## config.mk

```make
export PLATFORM = asap7
export DESIGN_NAME = mem_test_ctrl
export DESIGN_NICKNAME = d
export VERILOG_FILES = /design/src/rtl/mem_test_pkg.sv /design/src/rtl/mem_test_ctrl_cmp.sv /design/src/rtl/mem_test_ctrl.sv
export SDC_FILE = /design/constraint.sdc
export NUM_CORES = 1
export LEC_CHECK = 0
export ABC_AREA = 1
export BUFFER_PORTS_ARGS = -buffer_cell BUFx4_ASAP7_75t_R
export CORE_ASPECT_RATIO = 1.2
export CORE_MARGIN = 1.2
export CORE_UTILIZATION = 58
export CORNER = BC
export DETAILED_ROUTE_END_ITERATION = 6
export PLACE_DENSITY = 0.82
export SLEW_MARGIN = 20
export SYNTH_ARGS = -nofsm -noshare
export SYNTH_HDL_FRONTEND = slang
export SYNTH_SLANG_ARGS = --single-unit
```

## constraint.sdc

```tcl
# times in ps, capacitances in fF
create_clock -name i_CLK -period 210 [get_ports i_CLK]
set_input_delay 31.5 -clock i_CLK [delete_from_list [all_inputs] [get_ports i_CLK]]
set_output_delay 31.5 -clock i_CLK [all_outputs]
set_load 2 [all_outputs]
```

## src/rtl/mem_test_pkg.sv

```systemverilog
// Shared types and helpers for the walking-ones memory test sequencer.
// Used by mem_test_ctrl; the optional error counter is selected with MEMTEST_ERRCNT_EN.
package mem_test_pkg;

   typedef enum logic [2:0] {
      ST_IDLE  = 3'd0,
      ST_WRITE = 3'd1,
      ST_READ  = 3'd2,
      ST_DRAIN = 3'd3,
      ST_DONE  = 3'd4
   } state_t;

   localparam int unsigned PAT_MAX_WIDTH = 64;
   typedef logic [PAT_MAX_WIDTH-1:0] pat_t;

   // One-hot seed: LSB set.
   localparam pat_t PAT_INIT = 64'd1;

   // Rotate left by one within the low w bits; the MSB wraps into the LSB.
   function automatic pat_t rotl1(input pat_t p, input int unsigned w);
      pat_t mask;
      if (w >= PAT_MAX_WIDTH) begin
         mask = {PAT_MAX_WIDTH{1'b1}};
      end else begin
         mask = (64'd1 << w) - 64'd1;
      end
      return ((p << 1) | (p >> (w - 32'd1))) & mask;
   endfunction

endpackage

```

## src/rtl/mem_test_ctrl_cmp.sv

```systemverilog
// Generic equality comparator, used for range termination and read-data checking.
module mem_test_ctrl_cmp #(
   parameter int p_WIDTH = 8
) (
   input  logic [p_WIDTH-1:0] i_A,
   input  logic [p_WIDTH-1:0] i_B,
   output logic               o_EQ
);

   assign o_EQ = (i_A == i_B);

endmodule

```

## src/rtl/mem_test_ctrl.sv

```systemverilog
// Walking-ones memory test sequencer: write a rotating one-hot pattern over a range, read back, compare.
// Define MEMTEST_ERRCNT_EN to add the o_ERR_CNT port and its saturating mismatch counter.
module mem_test_ctrl
   import mem_test_pkg::*;
#(
   parameter int p_ADDR_WIDTH = 8,
   parameter int p_DATA_WIDTH = 8,
   parameter int p_ERR_WIDTH  = 8
) (
   input  logic                    i_CLK,
   input  logic                    i_RST,
   input  logic                    i_START,
   input  logic                    i_ABORT,
   input  logic [p_ADDR_WIDTH-1:0] i_ADDR_START,
   input  logic [p_ADDR_WIDTH-1:0] i_ADDR_END,
   output logic                    o_BUSY,
   output logic                    o_DONE,
   output logic                    o_PASS,
   output logic                    o_CFG_ERR,
   output logic [p_ADDR_WIDTH-1:0] o_FAIL_ADDR,
`ifdef MEMTEST_ERRCNT_EN
   output logic [p_ERR_WIDTH-1:0]  o_ERR_CNT,
`endif
   output logic                    o_MEM_EN,
   output logic                    o_MEM_WE,
   output logic [p_ADDR_WIDTH-1:0] o_MEM_ADDR,
   output logic [p_DATA_WIDTH-1:0] o_MEM_WDATA,
   input  logic [p_DATA_WIDTH-1:0] i_MEM_RDATA
);

   localparam logic [p_DATA_WIDTH-1:0] PAT_INIT_C = p_DATA_WIDTH'(PAT_INIT);

   state_t                  state_r;
   state_t                  state_nx_s;
   logic [p_ADDR_WIDTH-1:0] start_r;
   logic [p_ADDR_WIDTH-1:0] end_r;
   logic [p_ADDR_WIDTH-1:0] cnt_r;
   logic [p_DATA_WIDTH-1:0] pat_r;
   logic [p_DATA_WIDTH-1:0] pat_rot_s;
   logic [p_DATA_WIDTH-1:0] exp_r;
   logic [p_ADDR_WIDTH-1:0] cmp_addr_r;
   logic                    cmp_vld_r;
   logic                    err_seen_r;
   logic                    pass_r;
   logic                    cfg_err_r;
   logic [p_ADDR_WIDTH-1:0] fail_addr_r;
   logic                    busy_r;
   logic                    done_r;
   logic                    mem_en_r;
   logic                    mem_we_r;
   logic                    cnt_at_end_s;
   logic                    rdata_eq_s;
   logic                    range_bad_s;
   logic                    start_go_s;
   logic                    stepping_s;
   logic                    mism_s;
`ifdef MEMTEST_ERRCNT_EN
   logic [p_ERR_WIDTH-1:0]  err_cnt_r;
`endif

   mem_test_ctrl_cmp #(.p_WIDTH(p_ADDR_WIDTH)) u_cmp_end (
      .i_A  (cnt_r),
      .i_B  (end_r),
      .o_EQ (cnt_at_end_s)
   );

   mem_test_ctrl_cmp #(.p_WIDTH(p_DATA_WIDTH)) u_cmp_data (
      .i_A  (i_MEM_RDATA),
      .i_B  (exp_r),
      .o_EQ (rdata_eq_s)
   );

   assign pat_rot_s = p_DATA_WIDTH'(rotl1(pat_t'(pat_r), p_DATA_WIDTH));

   // Start qualification, range check, address stepping and compare-stage mismatch.
   always_comb begin
      range_bad_s = (i_ADDR_START > i_ADDR_END);
      start_go_s  = (state_r == ST_IDLE) && i_START && !i_ABORT;
      stepping_s  = ((state_r == ST_WRITE) || (state_r == ST_READ)) && !i_ABORT;
      mism_s      = cmp_vld_r && !rdata_eq_s && !i_ABORT;
   end

   // Next-state logic; abort wins over everything, including start.
   always_comb begin
      state_nx_s = state_r;
      case (state_r)
         ST_IDLE: begin
            if (i_ABORT) begin
               state_nx_s = ST_IDLE;
            end else if (i_START) begin
               if (range_bad_s) begin
                  state_nx_s = ST_DONE;
               end else begin
                  state_nx_s = ST_WRITE;
               end
            end else begin
               state_nx_s = ST_IDLE;
            end
         end
         ST_WRITE: begin
            if (i_ABORT) begin
               state_nx_s = ST_IDLE;
            end else if (cnt_at_end_s) begin
               state_nx_s = ST_READ;
            end else begin
               state_nx_s = ST_WRITE;
            end
         end
         ST_READ: begin
            if (i_ABORT) begin
               state_nx_s = ST_IDLE;
            end else if (cnt_at_end_s) begin
               state_nx_s = ST_DRAIN;
            end else begin
               state_nx_s = ST_READ;
            end
         end
         ST_DRAIN: begin
            if (i_ABORT) begin
               state_nx_s = ST_IDLE;
            end else begin
               state_nx_s = ST_DONE;
            end
         end
         ST_DONE: begin
            state_nx_s = ST_IDLE;
         end
         default: begin
            state_nx_s = ST_IDLE;
         end
      endcase
   end

   // State register plus control outputs registered from the next state.
   always_ff @(posedge i_CLK or posedge i_RST) begin
      if (i_RST) begin
         state_r  <= ST_IDLE;
         busy_r   <= 1'b0;
         done_r   <= 1'b0;
         mem_en_r <= 1'b0;
         mem_we_r <= 1'b0;
      end else begin
         state_r  <= state_nx_s;
         busy_r   <= (state_nx_s == ST_WRITE) || (state_nx_s == ST_READ) ||
                     (state_nx_s == ST_DRAIN);
         done_r   <= (state_nx_s == ST_DONE);
         mem_en_r <= (state_nx_s == ST_WRITE) || (state_nx_s == ST_READ);
         mem_we_r <= (state_nx_s == ST_WRITE);
      end
   end

   // Range latch, address counter and pattern; counter reloads on END so it never wraps.
   always_ff @(posedge i_CLK or posedge i_RST) begin
      if (i_RST) begin
         start_r <= {p_ADDR_WIDTH{1'b0}};
         end_r   <= {p_ADDR_WIDTH{1'b0}};
         cnt_r   <= {p_ADDR_WIDTH{1'b0}};
         pat_r   <= {p_DATA_WIDTH{1'b0}};
      end else if (start_go_s) begin
         start_r <= i_ADDR_START;
         end_r   <= i_ADDR_END;
         cnt_r   <= i_ADDR_START;
         pat_r   <= PAT_INIT_C;
      end else if (stepping_s) begin
         if (cnt_at_end_s) begin
            cnt_r <= start_r;
            pat_r <= PAT_INIT_C;
         end else begin
            cnt_r <= cnt_r + p_ADDR_WIDTH'(1'b1);
            pat_r <= pat_rot_s;
         end
      end
   end

   // One-deep compare pipeline: expected data and address of the read issued this cycle.
   always_ff @(posedge i_CLK or posedge i_RST) begin
      if (i_RST) begin
         cmp_vld_r  <= 1'b0;
         exp_r      <= {p_DATA_WIDTH{1'b0}};
         cmp_addr_r <= {p_ADDR_WIDTH{1'b0}};
      end else begin
         cmp_vld_r <= (state_r == ST_READ) && !i_ABORT;
         if (state_r == ST_READ) begin
            exp_r      <= pat_r;
            cmp_addr_r <= cnt_r;
         end
      end
   end

   // Result flags: first-fail capture, pass at completion, cleared on start, pass dropped on abort.
   always_ff @(posedge i_CLK or posedge i_RST) begin
      if (i_RST) begin
         err_seen_r  <= 1'b0;
         pass_r      <= 1'b0;
         cfg_err_r   <= 1'b0;
         fail_addr_r <= {p_ADDR_WIDTH{1'b0}};
      end else if (start_go_s) begin
         err_seen_r  <= 1'b0;
         pass_r      <= 1'b0;
         cfg_err_r   <= range_bad_s;
         fail_addr_r <= {p_ADDR_WIDTH{1'b0}};
      end else begin
         if (mism_s) begin
            err_seen_r <= 1'b1;
            if (!err_seen_r) begin
               fail_addr_r <= cmp_addr_r;
            end
         end
         if (i_ABORT) begin
            pass_r <= 1'b0;
         end else if (state_nx_s == ST_DONE) begin
            pass_r <= !(err_seen_r || mism_s) && !cfg_err_r;
         end
      end
   end

`ifdef MEMTEST_ERRCNT_EN
   // Saturating mismatch counter.
   always_ff @(posedge i_CLK or posedge i_RST) begin
      if (i_RST) begin
         err_cnt_r <= {p_ERR_WIDTH{1'b0}};
      end else if (start_go_s) begin
         err_cnt_r <= {p_ERR_WIDTH{1'b0}};
      end else if (mism_s && (err_cnt_r != {p_ERR_WIDTH{1'b1}})) begin
         err_cnt_r <= err_cnt_r + p_ERR_WIDTH'(1'b1);
      end
   end

   assign o_ERR_CNT = err_cnt_r;
`endif

   assign o_BUSY      = busy_r;
   assign o_DONE      = done_r;
   assign o_PASS      = pass_r;
   assign o_CFG_ERR   = cfg_err_r;
   assign o_FAIL_ADDR = fail_addr_r;
   assign o_MEM_EN    = mem_en_r;
   assign o_MEM_WE    = mem_we_r;
   assign o_MEM_ADDR  = cnt_r;
   assign o_MEM_WDATA = pat_r;

endmodule

```

Word-level counts from Yosys, hierarchy flattened
Cells that the tools add are included.

Input bits: 28. Output and inout port bits: 30. Word-level logic and storage cells: 72. Bits in registers: 67.

Muxes and demuxes: 23. Equality and inequality tests: 10. Order comparisons: 1. Bitwise logic cells: 1. Add/subtract/negate cells: 1. Reduce and logical (&&, ||, !) cells: 20.

Operators with widths (number): $mux W8 (9); $eq A8 B8 Y1 (2); $eq A3 B2 Y1 const B (4); $mux W3 (4); $pmux W3 S4 (1); $add A8 B1 Y8 const B (1); $gt A8 B8 Y1 (1); $or A8 B1 Y8 (1); $logic_and A1 B1 Y1 (7); $eq A3 B1 Y1 const B (2); $mux W1 (6); $mux W2 (3); $logic_not A1 Y1 (4); $logic_or A1 B1 Y1 (4); $reduce_bool A2 Y1 (2); $eq A3 B3 Y1 const B (1); $logic_not A3 Y1 (1); $reduce_bool A3 Y1 (1); $ne A2 B1 Y1 const B (1); $reduce_and A2 Y1 (1).

Logic depth before layout (Yosys ltp)
Gate-level depths: netlist of the first run.

Word-level depth: 10. Mapped depth: 8.

Cells and area by module
A second synthesis of the first run with hierarchy kept.

Cells, all modules: 402. Area, all modules: 55.156 µm².

By module, submodules not included: mem_test_ctrl (instances 1, sequential area each 25.019 µm², area each 51.015 µm², cells each 372); mem_test_ctrl_cmp (instances 2, sequential area each 0.000 µm², area each 2.070 µm², cells each 15).

Worst setup path after synthesis of the first run
No wires, ideal clock.

Path type: reg2reg. Start: register cnt_r[3] (netlist: o_MEM_ADDR[3]). End: register cnt_r[7] (netlist: o_MEM_ADDR[7]). Arrival time: 158.9 ps. Required time: 195.0 ps. Slack: 36.1 ps. Cell stages (with the launch flop): 8. Cells stage by stage: DFFASRHQNx1 > XOR2x2 > NOR2x1 > NAND2x1 > NOR2x2 > BUFx4f > AO21x1 > OAI21x1.

Longest elaborated chain between the ends: 4. Elaborated cells on any way between the ends: 5. Those cells by class: 1 x add/sub; 1 x eq/ne; 3 x mux.

Ends and longest elaborated chain: start, declared (line mem_test_ctrl.sv:37) `logic [p_ADDR_WIDTH-1:0] cnt_r;`; start signal, assigned (line mem_test_ctrl.sv:157) `cnt_r <= {p_ADDR_WIDTH{1'b0}};`; start signal, assigned (line mem_test_ctrl.sv:162) `cnt_r <= i_ADDR_START;`; start signal, assigned (line mem_test_ctrl.sv:166) `cnt_r <= start_r;`; $add A8 B1 Y8 or $eq A8 B8 Y1 (tied branches) (line mem_test_ctrl.sv:169, mem_test_ctrl_cmp.sv:10); $mux W8 (*) (line mem_test_ctrl.sv:165) `if (cnt_at_end_s) begin`; $mux W8 (*) (line mem_test_ctrl.sv:164) `end else if (stepping_s) begin`; $mux W8 (*) (line mem_test_ctrl.sv:159) `end else if (start_go_s) begin`.

Every way passes the cells marked *; elsewhere a longest branch is shown, timed or not. The select of a mux whose other input is x is not followed. A chain may end at the register's enable or synchronous reset.

Worst setup path after layout of the first run
Start: register cnt_r[0] (netlist: o_MEM_ADDR[0]). End: register state_r[0].

Longest elaborated chain between the ends: 4. Elaborated cells on any way between the ends: 6. Those cells by class: 1 x eq/ne; 5 x mux.

Ends and longest elaborated chain: $eq A8 B8 Y1 (*) (line mem_test_ctrl_cmp.sv:10) `assign o_EQ = (i_A == i_B);`; $mux W1 or $mux W2 (tied branches) (line mem_test_ctrl.sv:112, mem_test_ctrl.sv:103); $mux W2 (on tied branches) (line mem_test_ctrl.sv:110, mem_test_ctrl.sv:101); $pmux W3 S4 (*) (line mem_test_ctrl.sv:86) `case (state_r)`; net state_nx_s[0] (line mem_test_ctrl.sv:34) `state_t state_nx_s;`; end signal, assigned (line mem_test_ctrl.sv:143) `state_r <= state_nx_s;`; end, declared (line mem_test_ctrl.sv:33) `state_t state_r;`.

The timed path passes the listed nets; every way through them passes the cells marked *.

==> results.py, run 1 <==
metrics = {
    "floorplan": {
        "io_pins": 58,
        "fp-row-count": 39,
        "fp.dieArea_um2": 149.2,
        "chipHeight_um": 13.14,
        "initial_core_util_pct": 59.46,
        "die_x_um": 11.35,
        "coreArea_um2": 93.82,
    },
    "clock_tree": {
        "clk_pin_slew_ps": 23,
        "cts_buffers": 9,
        "clk_latency_ps": 45,
        "ctsHoldBuffers": 0,
        "cts_tree": "built",
        "htreeDepth": 3,
        "cts_root_buf": "BUFx2",
        "cts_resized": 0,
        "clock-sinks": 66,
        "cts_buffer_depth": 2,
        "postCtsSetupRepairBufs": 0,
    },
    "pwr": {
        "power.density_nw_per_um2": 25460,
        "power.leakage_nw": 34.47,
        "power_mw": 1.738,
        "ir_drop_mv": 6.494,
    },
    "sta": {
        "max_clock_freq_ghz": 5.061,
        "rsz0062_at_grt": "no",
        "slew_headroom_pct": 66.52,
        "period_needed_ps": 197.6,
        "final.setup.tns_ps": 0,
        "tightestPinTransition_ps": 107.1,
        "finalHoldViolations": 0,
        "setup_viol": 0,
        "finalCritPeriodShare_pct": 94.09,
        "finalMaxSlewViolations": 0,
        "fin_skew_ps": 3.401,
    },
    "synthesis": {
        "synth_cells": 391,
        "async_reset_ff_share_pct": 100.0,
        "ys_types": 34,
        "synth.yosys.warnings": 1,
        "avgSynthCellArea_um2": 0.1427,
        "ys_seq_area_share_pct": 44.85,
        "synth_top_flop_cell": "DFFASRHQNx1",
        "ys_seq_elements": 66,
        "netlist_area_um2": 55.78,
    },
    "worst_setup_path": {
        "end_kind": "flop",
        "start_kind": "flop",
        "startpoint": "o_MEM_ADDR[0]$_DFFE_PP0P_",
        "path_max_fanout": 15,
        "critPathArrivalTime_ps": 229,
        "r2r_start": "o_MEM_ADDR[0]$_DFFE_PP0P_",
        "crit_type": "flop to flop",
        "worst-endpoint-required_ps": 242,
    },
    "placed_design": {
        "dp.cells": 586,
        "place_area_um2": 66.37,
        "numPortBuffers": 57,
        "dp_hpwl_um": 715.4,
        "gp_congestion": 0.5225,
    },
    "global_routing": {
        "top_usage_layer": "M2",
        "grt_usage_pct": 8.029,
        "m3_usage_pct": 16.24,
        "use_m2_pct": 16.59,
        "grt_start_max_net_pins": 67,
        "grt_pass1_vias": 3447,
        "grt_pass1_wl_um": 1547,
        "grt_overflow": 0,
        "grt_use_m4_pct": 2.730,
    },
    "cells_and_area": {
        "diodes": 0,
        "synthToLayoutAreaGrowth_pct": 22.37,
        "fin_nets": 552,
        "drive_gt1_share_pct": 28.36,
        "fin_area_um2": 68.26,
        "fin_cells": 607,
    },
    "drt": {
        "vias": 3457,
        "drc": 0,
        "via_per_inst": 5.695,
        "ant_nets": 0,
        "routed_wl_um": 897,
        "dr.pass1.iters": 2,
        "routedWlPerCell_um": 1.478,
        "drt_iter0_markers": 68,
    },
    "run_status": {
        "status": "complete, no violations",
    },
    "min_path": {
        "hp-start": "i_ADDR_END[2]",
        "hp-class": "input pin to flop",
    },
    "job": {
        "maxCapViolations": 0,
    },
}
[cell families (layout without fill, tap and decap cells)]
kind of cell,Yosys count,count (layout),synth area share (%)
compound gates,88,88,16.54
other cells,1,66,0.07841
xor+xnor,29,29,8.416
buf+inv,69,142,6.613
flops,66,66,44.85
simple gates,138,138,23.50
[cells in the mapped netlist, drive strengths merged, types with 2 or more instances]
| master | number | area (um2) |
|---|---|---|
| AND2 | 19 | 1.779 |
| AND3 | 2 | 0.2916 |
| AO21 | 41 | 3.587 |
| AO22 | 7 | 0.9331 |
| AOI21 | 16 | 1.866 |
| BUF | 10 | 0.9769 |
| DFFASRHQN | 66 | 25.02 |
| INV | 59 | 2.712 |
| NAND2 | 49 | 4.403 |
| NAND3 | 3 | 0.6124 |
| NOR2 | 60 | 5.482 |
| OA21 | 3 | 0.3062 |
| OAI21 | 19 | 2.216 |
| OR2 | 2 | 0.1750 |
| XNOR2 | 10 | 1.604 |
| XOR2 | 19 | 3.091 |
[metrics by stage]
step	hold slack [ps]	setup WS [ps]	util, %
6_report	5.020	12.41	72.76
5_1_grt	0.1912	3.689	72.76
4_1_cts	1.585	12.29	72.37
3_5_place_dp	40.27	16.17	70.74
3_3_place_gp	39.53	19.54	70.74
2_1_floorplan	31.29	36.05	-
[area by class of cell]
cell class,count,area [um2]
Multi-Input combinational cell,255,27.03
Fill cell,518,25.56
Sequential cell,66,25.02
Timing Repair Buffer,67,6.794
Tie cell,66,2.887
Inverter,59,2.726
Tap cell,78,2.274
Clock buffer,15,1.458
Clock inverter,1,0.07290
[final timing paths]
check	end	slack [ps]	cells after the start
min	end_r[2]$_DFFE_PP0P_	5	2
min in group asynchronous	o_MEM_WDATA[3]$_DFFE_PP0P_	7	3
min reg2reg	o_MEM_WDATA[0]$_DFFE_PP0P_	40	1
max in group asynchronous	o_CFG_ERR$_DFFE_PP0P_	166	3
max reg2reg	state_r[0]$_DFF_PP0_	12	8
max	state_r[0]$_DFF_PP0_	12	8
[routing by layer]
| layer | wire length (um) | vias to the layer above |
|---|---|---|
| M2 | 310 | 1858 |
| M4 | 75 | 41 |
| M7 | 0 | - |
| M3 | 465 | 150 |
| M5 | 45 | 0 |
| M6 | 0 | 0 |
| M1 | - | 1408 |
[placed cells by master (no fill, tap or decap), drive strengths merged]
| master | instances |
|---|---|
| BUF | 82 |
| DFFASRHQN | 66 |
| TIEHI | 66 |
| NOR2 | 60 |
| INV | 60 |
| NAND2 | 49 |
| AO21 | 41 |
| OAI21 | 19 |
| AND2 | 19 |
| XOR2 | 19 |
| AOI21 | 16 |
| XNOR2 | 10 |
| AO22 | 7 |
| OA21 | 3 |
| NAND3 | 3 |
| OR2 | 2 |
| AND3 | 2 |
| NOR3 | 1 |
| AOI211 | 1 |
| AND4 | 1 |
| AOI22 | 1 |
| OR4 | 1 |
[sequential cells by signal, summed over array words and instances, names as in the netlist]
register     count
o_DONE           1
o_MEM_WDATA      8
cmp_addr_r       8
end_r            8
state_r          2
o_PASS           1
o_MEM_WE         1
o_FAIL_ADDR      8
o_CFG_ERR        1
err_seen_r       1
o_MEM_EN         1
o_BUSY           1
o_MEM_ADDR       8
exp_r            8
start_r          8
cmp_vld_r        1
[worst max-delay path, cell delays in order, from the launching register on]
cell and delay (ps):
DFFASRHQNx1 58, XOR2x1 24, NOR2x1 10, NAND2x1 11
NOR2x2 25, INVx2 21, NAND2x1 15, OAI21x1 10
NAND2x1 8
[power by group]
part	internal, mW	leakage (nW)	total (mW)	switching [mW]
combinational	0.403	26.3	0.795	0.392
clock	0.152	1.10	0.309	0.158
sequential	0.532	7.11	0.634	0.102
total	1.09	34.5	1.74	0.652
No activity file was read; power rests on OpenSTA's default activity.
==> run 2, diff against run 1 <==
Settings changed: ABC_AREA 1 to 0.
==> run 2 against run 1 <==
Global-route usage up 0.23 points; die area fell by 8.2%; clock power up 3%; via count decreased by 1.6%; critical path type unchanged; largest power group is now registers.
==> results.py, run 2 <==
metrics = {
    "floorplan": {
        "die_x_um": 10.88,
        "fp-row-count": 37,
        "fp.dieArea_um2": 136.9,
        "chipHeight_um": 12.58,
        "coreArea_um2": 84.16,
        "initial_core_util_pct": 59.53,
        "io_pins": 58,
    },
    "pwr": {
        "ir_drop_mv": 4.801,
        "p_sw_mw": 0.3918,
        "combPwrFrac_pct": 34.4,
        "clkPwrFrac_pct": 26.1,
        "power_mw": 1.214,
        "swShare_pct": 32.28,
        "p_seq_share_pct": 39.5,
        "internal-power_mw": 0.8219,
        "power.leakage_nw": 33.44,
        "power.density_nw_per_um2": 19250,
    },
    "cells_and_area": {
        "synthToLayoutAreaGrowth_pct": 25.84,
        "fin_area_um2": 63.04,
        "fin_util_pct": 74.91,
        "final_cell_mix": "DFFASRHQNx1, TIEHIx1, BUFx4",
        "drive_gt1_share_pct": 40.26,
        "fin_nets": 490,
        "diodes": 0,
    },
    "sta": {
        "rsz0062_at_grt": "no",
        "final.setup.tns_ps": 0,
        "finalCritPeriodShare_pct": 97.13,
        "period_needed_ps": 204.0,
        "setup_viol": 0,
        "finalMaxSlewViolations": 0,
        "fin_hold_ws_ps": 2.225,
        "slew_headroom_pct": 75.84,
        "max_clock_freq_ghz": 4.903,
        "tightestPinTransition_ps": 77.30,
        "fin_skew_ps": 3.857,
        "finalHoldViolations": 0,
    },
    "global_routing": {
        "grt_pass1_vias": 3225,
        "grt_overflow": 0,
        "grt_usage_pct": 8.261,
        "grt_pass1_wl_um": 1476,
        "grt_start_max_net_pins": 44,
    },
    "drt": {
        "via_per_inst": 6.290,
        "dr.pass1.iters": 4,
        "vias": 3403,
        "drc": 0,
        "routed_wl_um": 892,
        "ant_nets": 0,
        "routedWlPerCell_um": 1.649,
        "drt_iter0_markers": 77,
    },
    "worst_setup_path": {
        "end_kind": "flop",
        "critPathMaxStageDelay_ps": 55,
        "critPathArrivalTime_ps": 246,
        "crit_family": "flip-flops",
        "cp_slowest_cell": "DFFASRHQNx1",
        "worst-endpoint-required_ps": 252,
        "start_kind": "flop",
        "crit_buf_inv": 1,
        "crit_type": "flop to flop",
        "rrSetupSlack_ps": 6,
        "critical_path.cell_chain": "XOR2x2 -> OR4x1 -> NOR2x1 -> BUFx6f -> NAND2x1 -> OA211x2 -> AO221x2",
        "path_max_fanout": 18,
    },
    "clock_tree": {
        "cts_buffer_depth": 2,
        "cts_buffers": 9,
        "clk_pin_slew_ps": 23,
        "cts_root_buf": "BUFx2",
        "htreeDepth": 3,
        "clk_latency_ps": 46,
        "cts_resized": 0,
        "cts_tree": "built",
        "clock-sinks": 66,
    },
    "synthesis": {
        "avgSynthCellArea_um2": 0.1532,
        "synth_top_flop_cell": "DFFASRHQNx1",
        "ys_types": 32,
        "synth.area.top_cells": "DFFASRHQNx1, NAND2x1, OA21x2, XNOR2x2, OA211x2",
        "synth_commonest_cells": "DFFASRHQNx1, NAND2x1, INVx1",
        "ys_seq_area_share_pct": 49.94,
        "synth.largest_area_cell": "DFFASRHQNx1",
        "synth_top_area_share_pct": 49.94,
        "netlist_area_um2": 50.10,
        "async_reset_ff_share_pct": 100.0,
        "synth_cells": 327,
        "ys_seq_elements": 66,
        "yosysMostFrequentCell": "DFFASRHQNx1",
        "synth.yosys.warnings": 1,
    },
    "run_status": {
        "status": "complete, no violations",
    },
    "placed_design": {
        "gp_congestion": 0.5754,
        "numPortBuffers": 57,
        "dp_hpwl_um": 680.3,
        "place_area_um2": 61.32,
    },
    "job": {
        "maxCapViolations": 0,
    },
    "min_path": {
        "hp-class": "input pin to async pin",
    },
}
[run 2: cell families after synthesis]
family	synth area share [%]
DFF	49.94
other	0.08731
xor gates and xnor gates	8.353
buffers and inverters	6.054
AOI/OAI and AO/OA	20.17
and+or+nand+nor	15.40
[run 2: area by class of cell]
class / count / area, um2
clock inverters: 1 / 0.07290
fillers: 419 / 21.11
multi-input cells: 200 / 22.00
flip-flops and latches: 66 / 25.02
inverters: 47 / 2.070
repair buffers: 72 / 7.334
well taps: 74 / 2.158
clock buffers: 15 / 1.502
tie cells: 66 / 2.887
[run 2: layer usage]
metal / global-route usage, % / wire [um]
M7: 0 / 0
M6: 0 / 0
M5: 2.834 / 29
M4: 3.129 / 90
M3: 17.25 / 466
M2: 17.20 / 305
[run 2: worst paths after layout]
| kind | end | start | cells past startpoint |
|---|---|---|---|
| worst max-delay path | o_MEM_ADDR[7]$_DFFE_PP0P_ | o_MEM_ADDR[5]$_DFFE_PP0P_ | 7 |
| worst min-delay path | exp_r[1]$_DFFE_PP0P_ | i_RST | 2 |
| worst max register to register | o_MEM_ADDR[7]$_DFFE_PP0P_ | o_MEM_ADDR[5]$_DFFE_PP0P_ | 7 |
| worst min register to register | o_CFG_ERR$_DFFE_PP0P_ | o_CFG_ERR$_DFFE_PP0P_ | 1 |
| max in group asynchronous | err_seen_r$_DFFE_PP0P_ | i_RST | 3 |
| min in group i_CLK | end_r[1]$_DFFE_PP0P_ | i_ADDR_END[1] | 2 |
[run 2: power groups by stage]
stage	Combinational [mW]	Clock, mW	Sequential, mW
floorplan	0.296	0	0.488
global placement	0.412	0	0.489
detailed placement	0.416	0	0.490
CTS	0.417	0.319	0.479
global route	0.434	0.334	0.484
finish	0.417	0.317	0.479
[run 2: repair_timing]
action / in CTS / in global routing
endpoints found under the hold margin: 0 / 2
endpoints found under the setup margin: 0 / 0
hold buffers: 0 / 2
setup buffers: 0 / 0
[run 2: metrics by stage]
stage	std cells	setup slack (ps)
3_5_place_dp	523	10.07
4_1_cts	539	6.260
2_1_floorplan	392	1.168
5_1_grt	541	1.343
6_report	541	6.029
3_3_place_gp	523	10.97
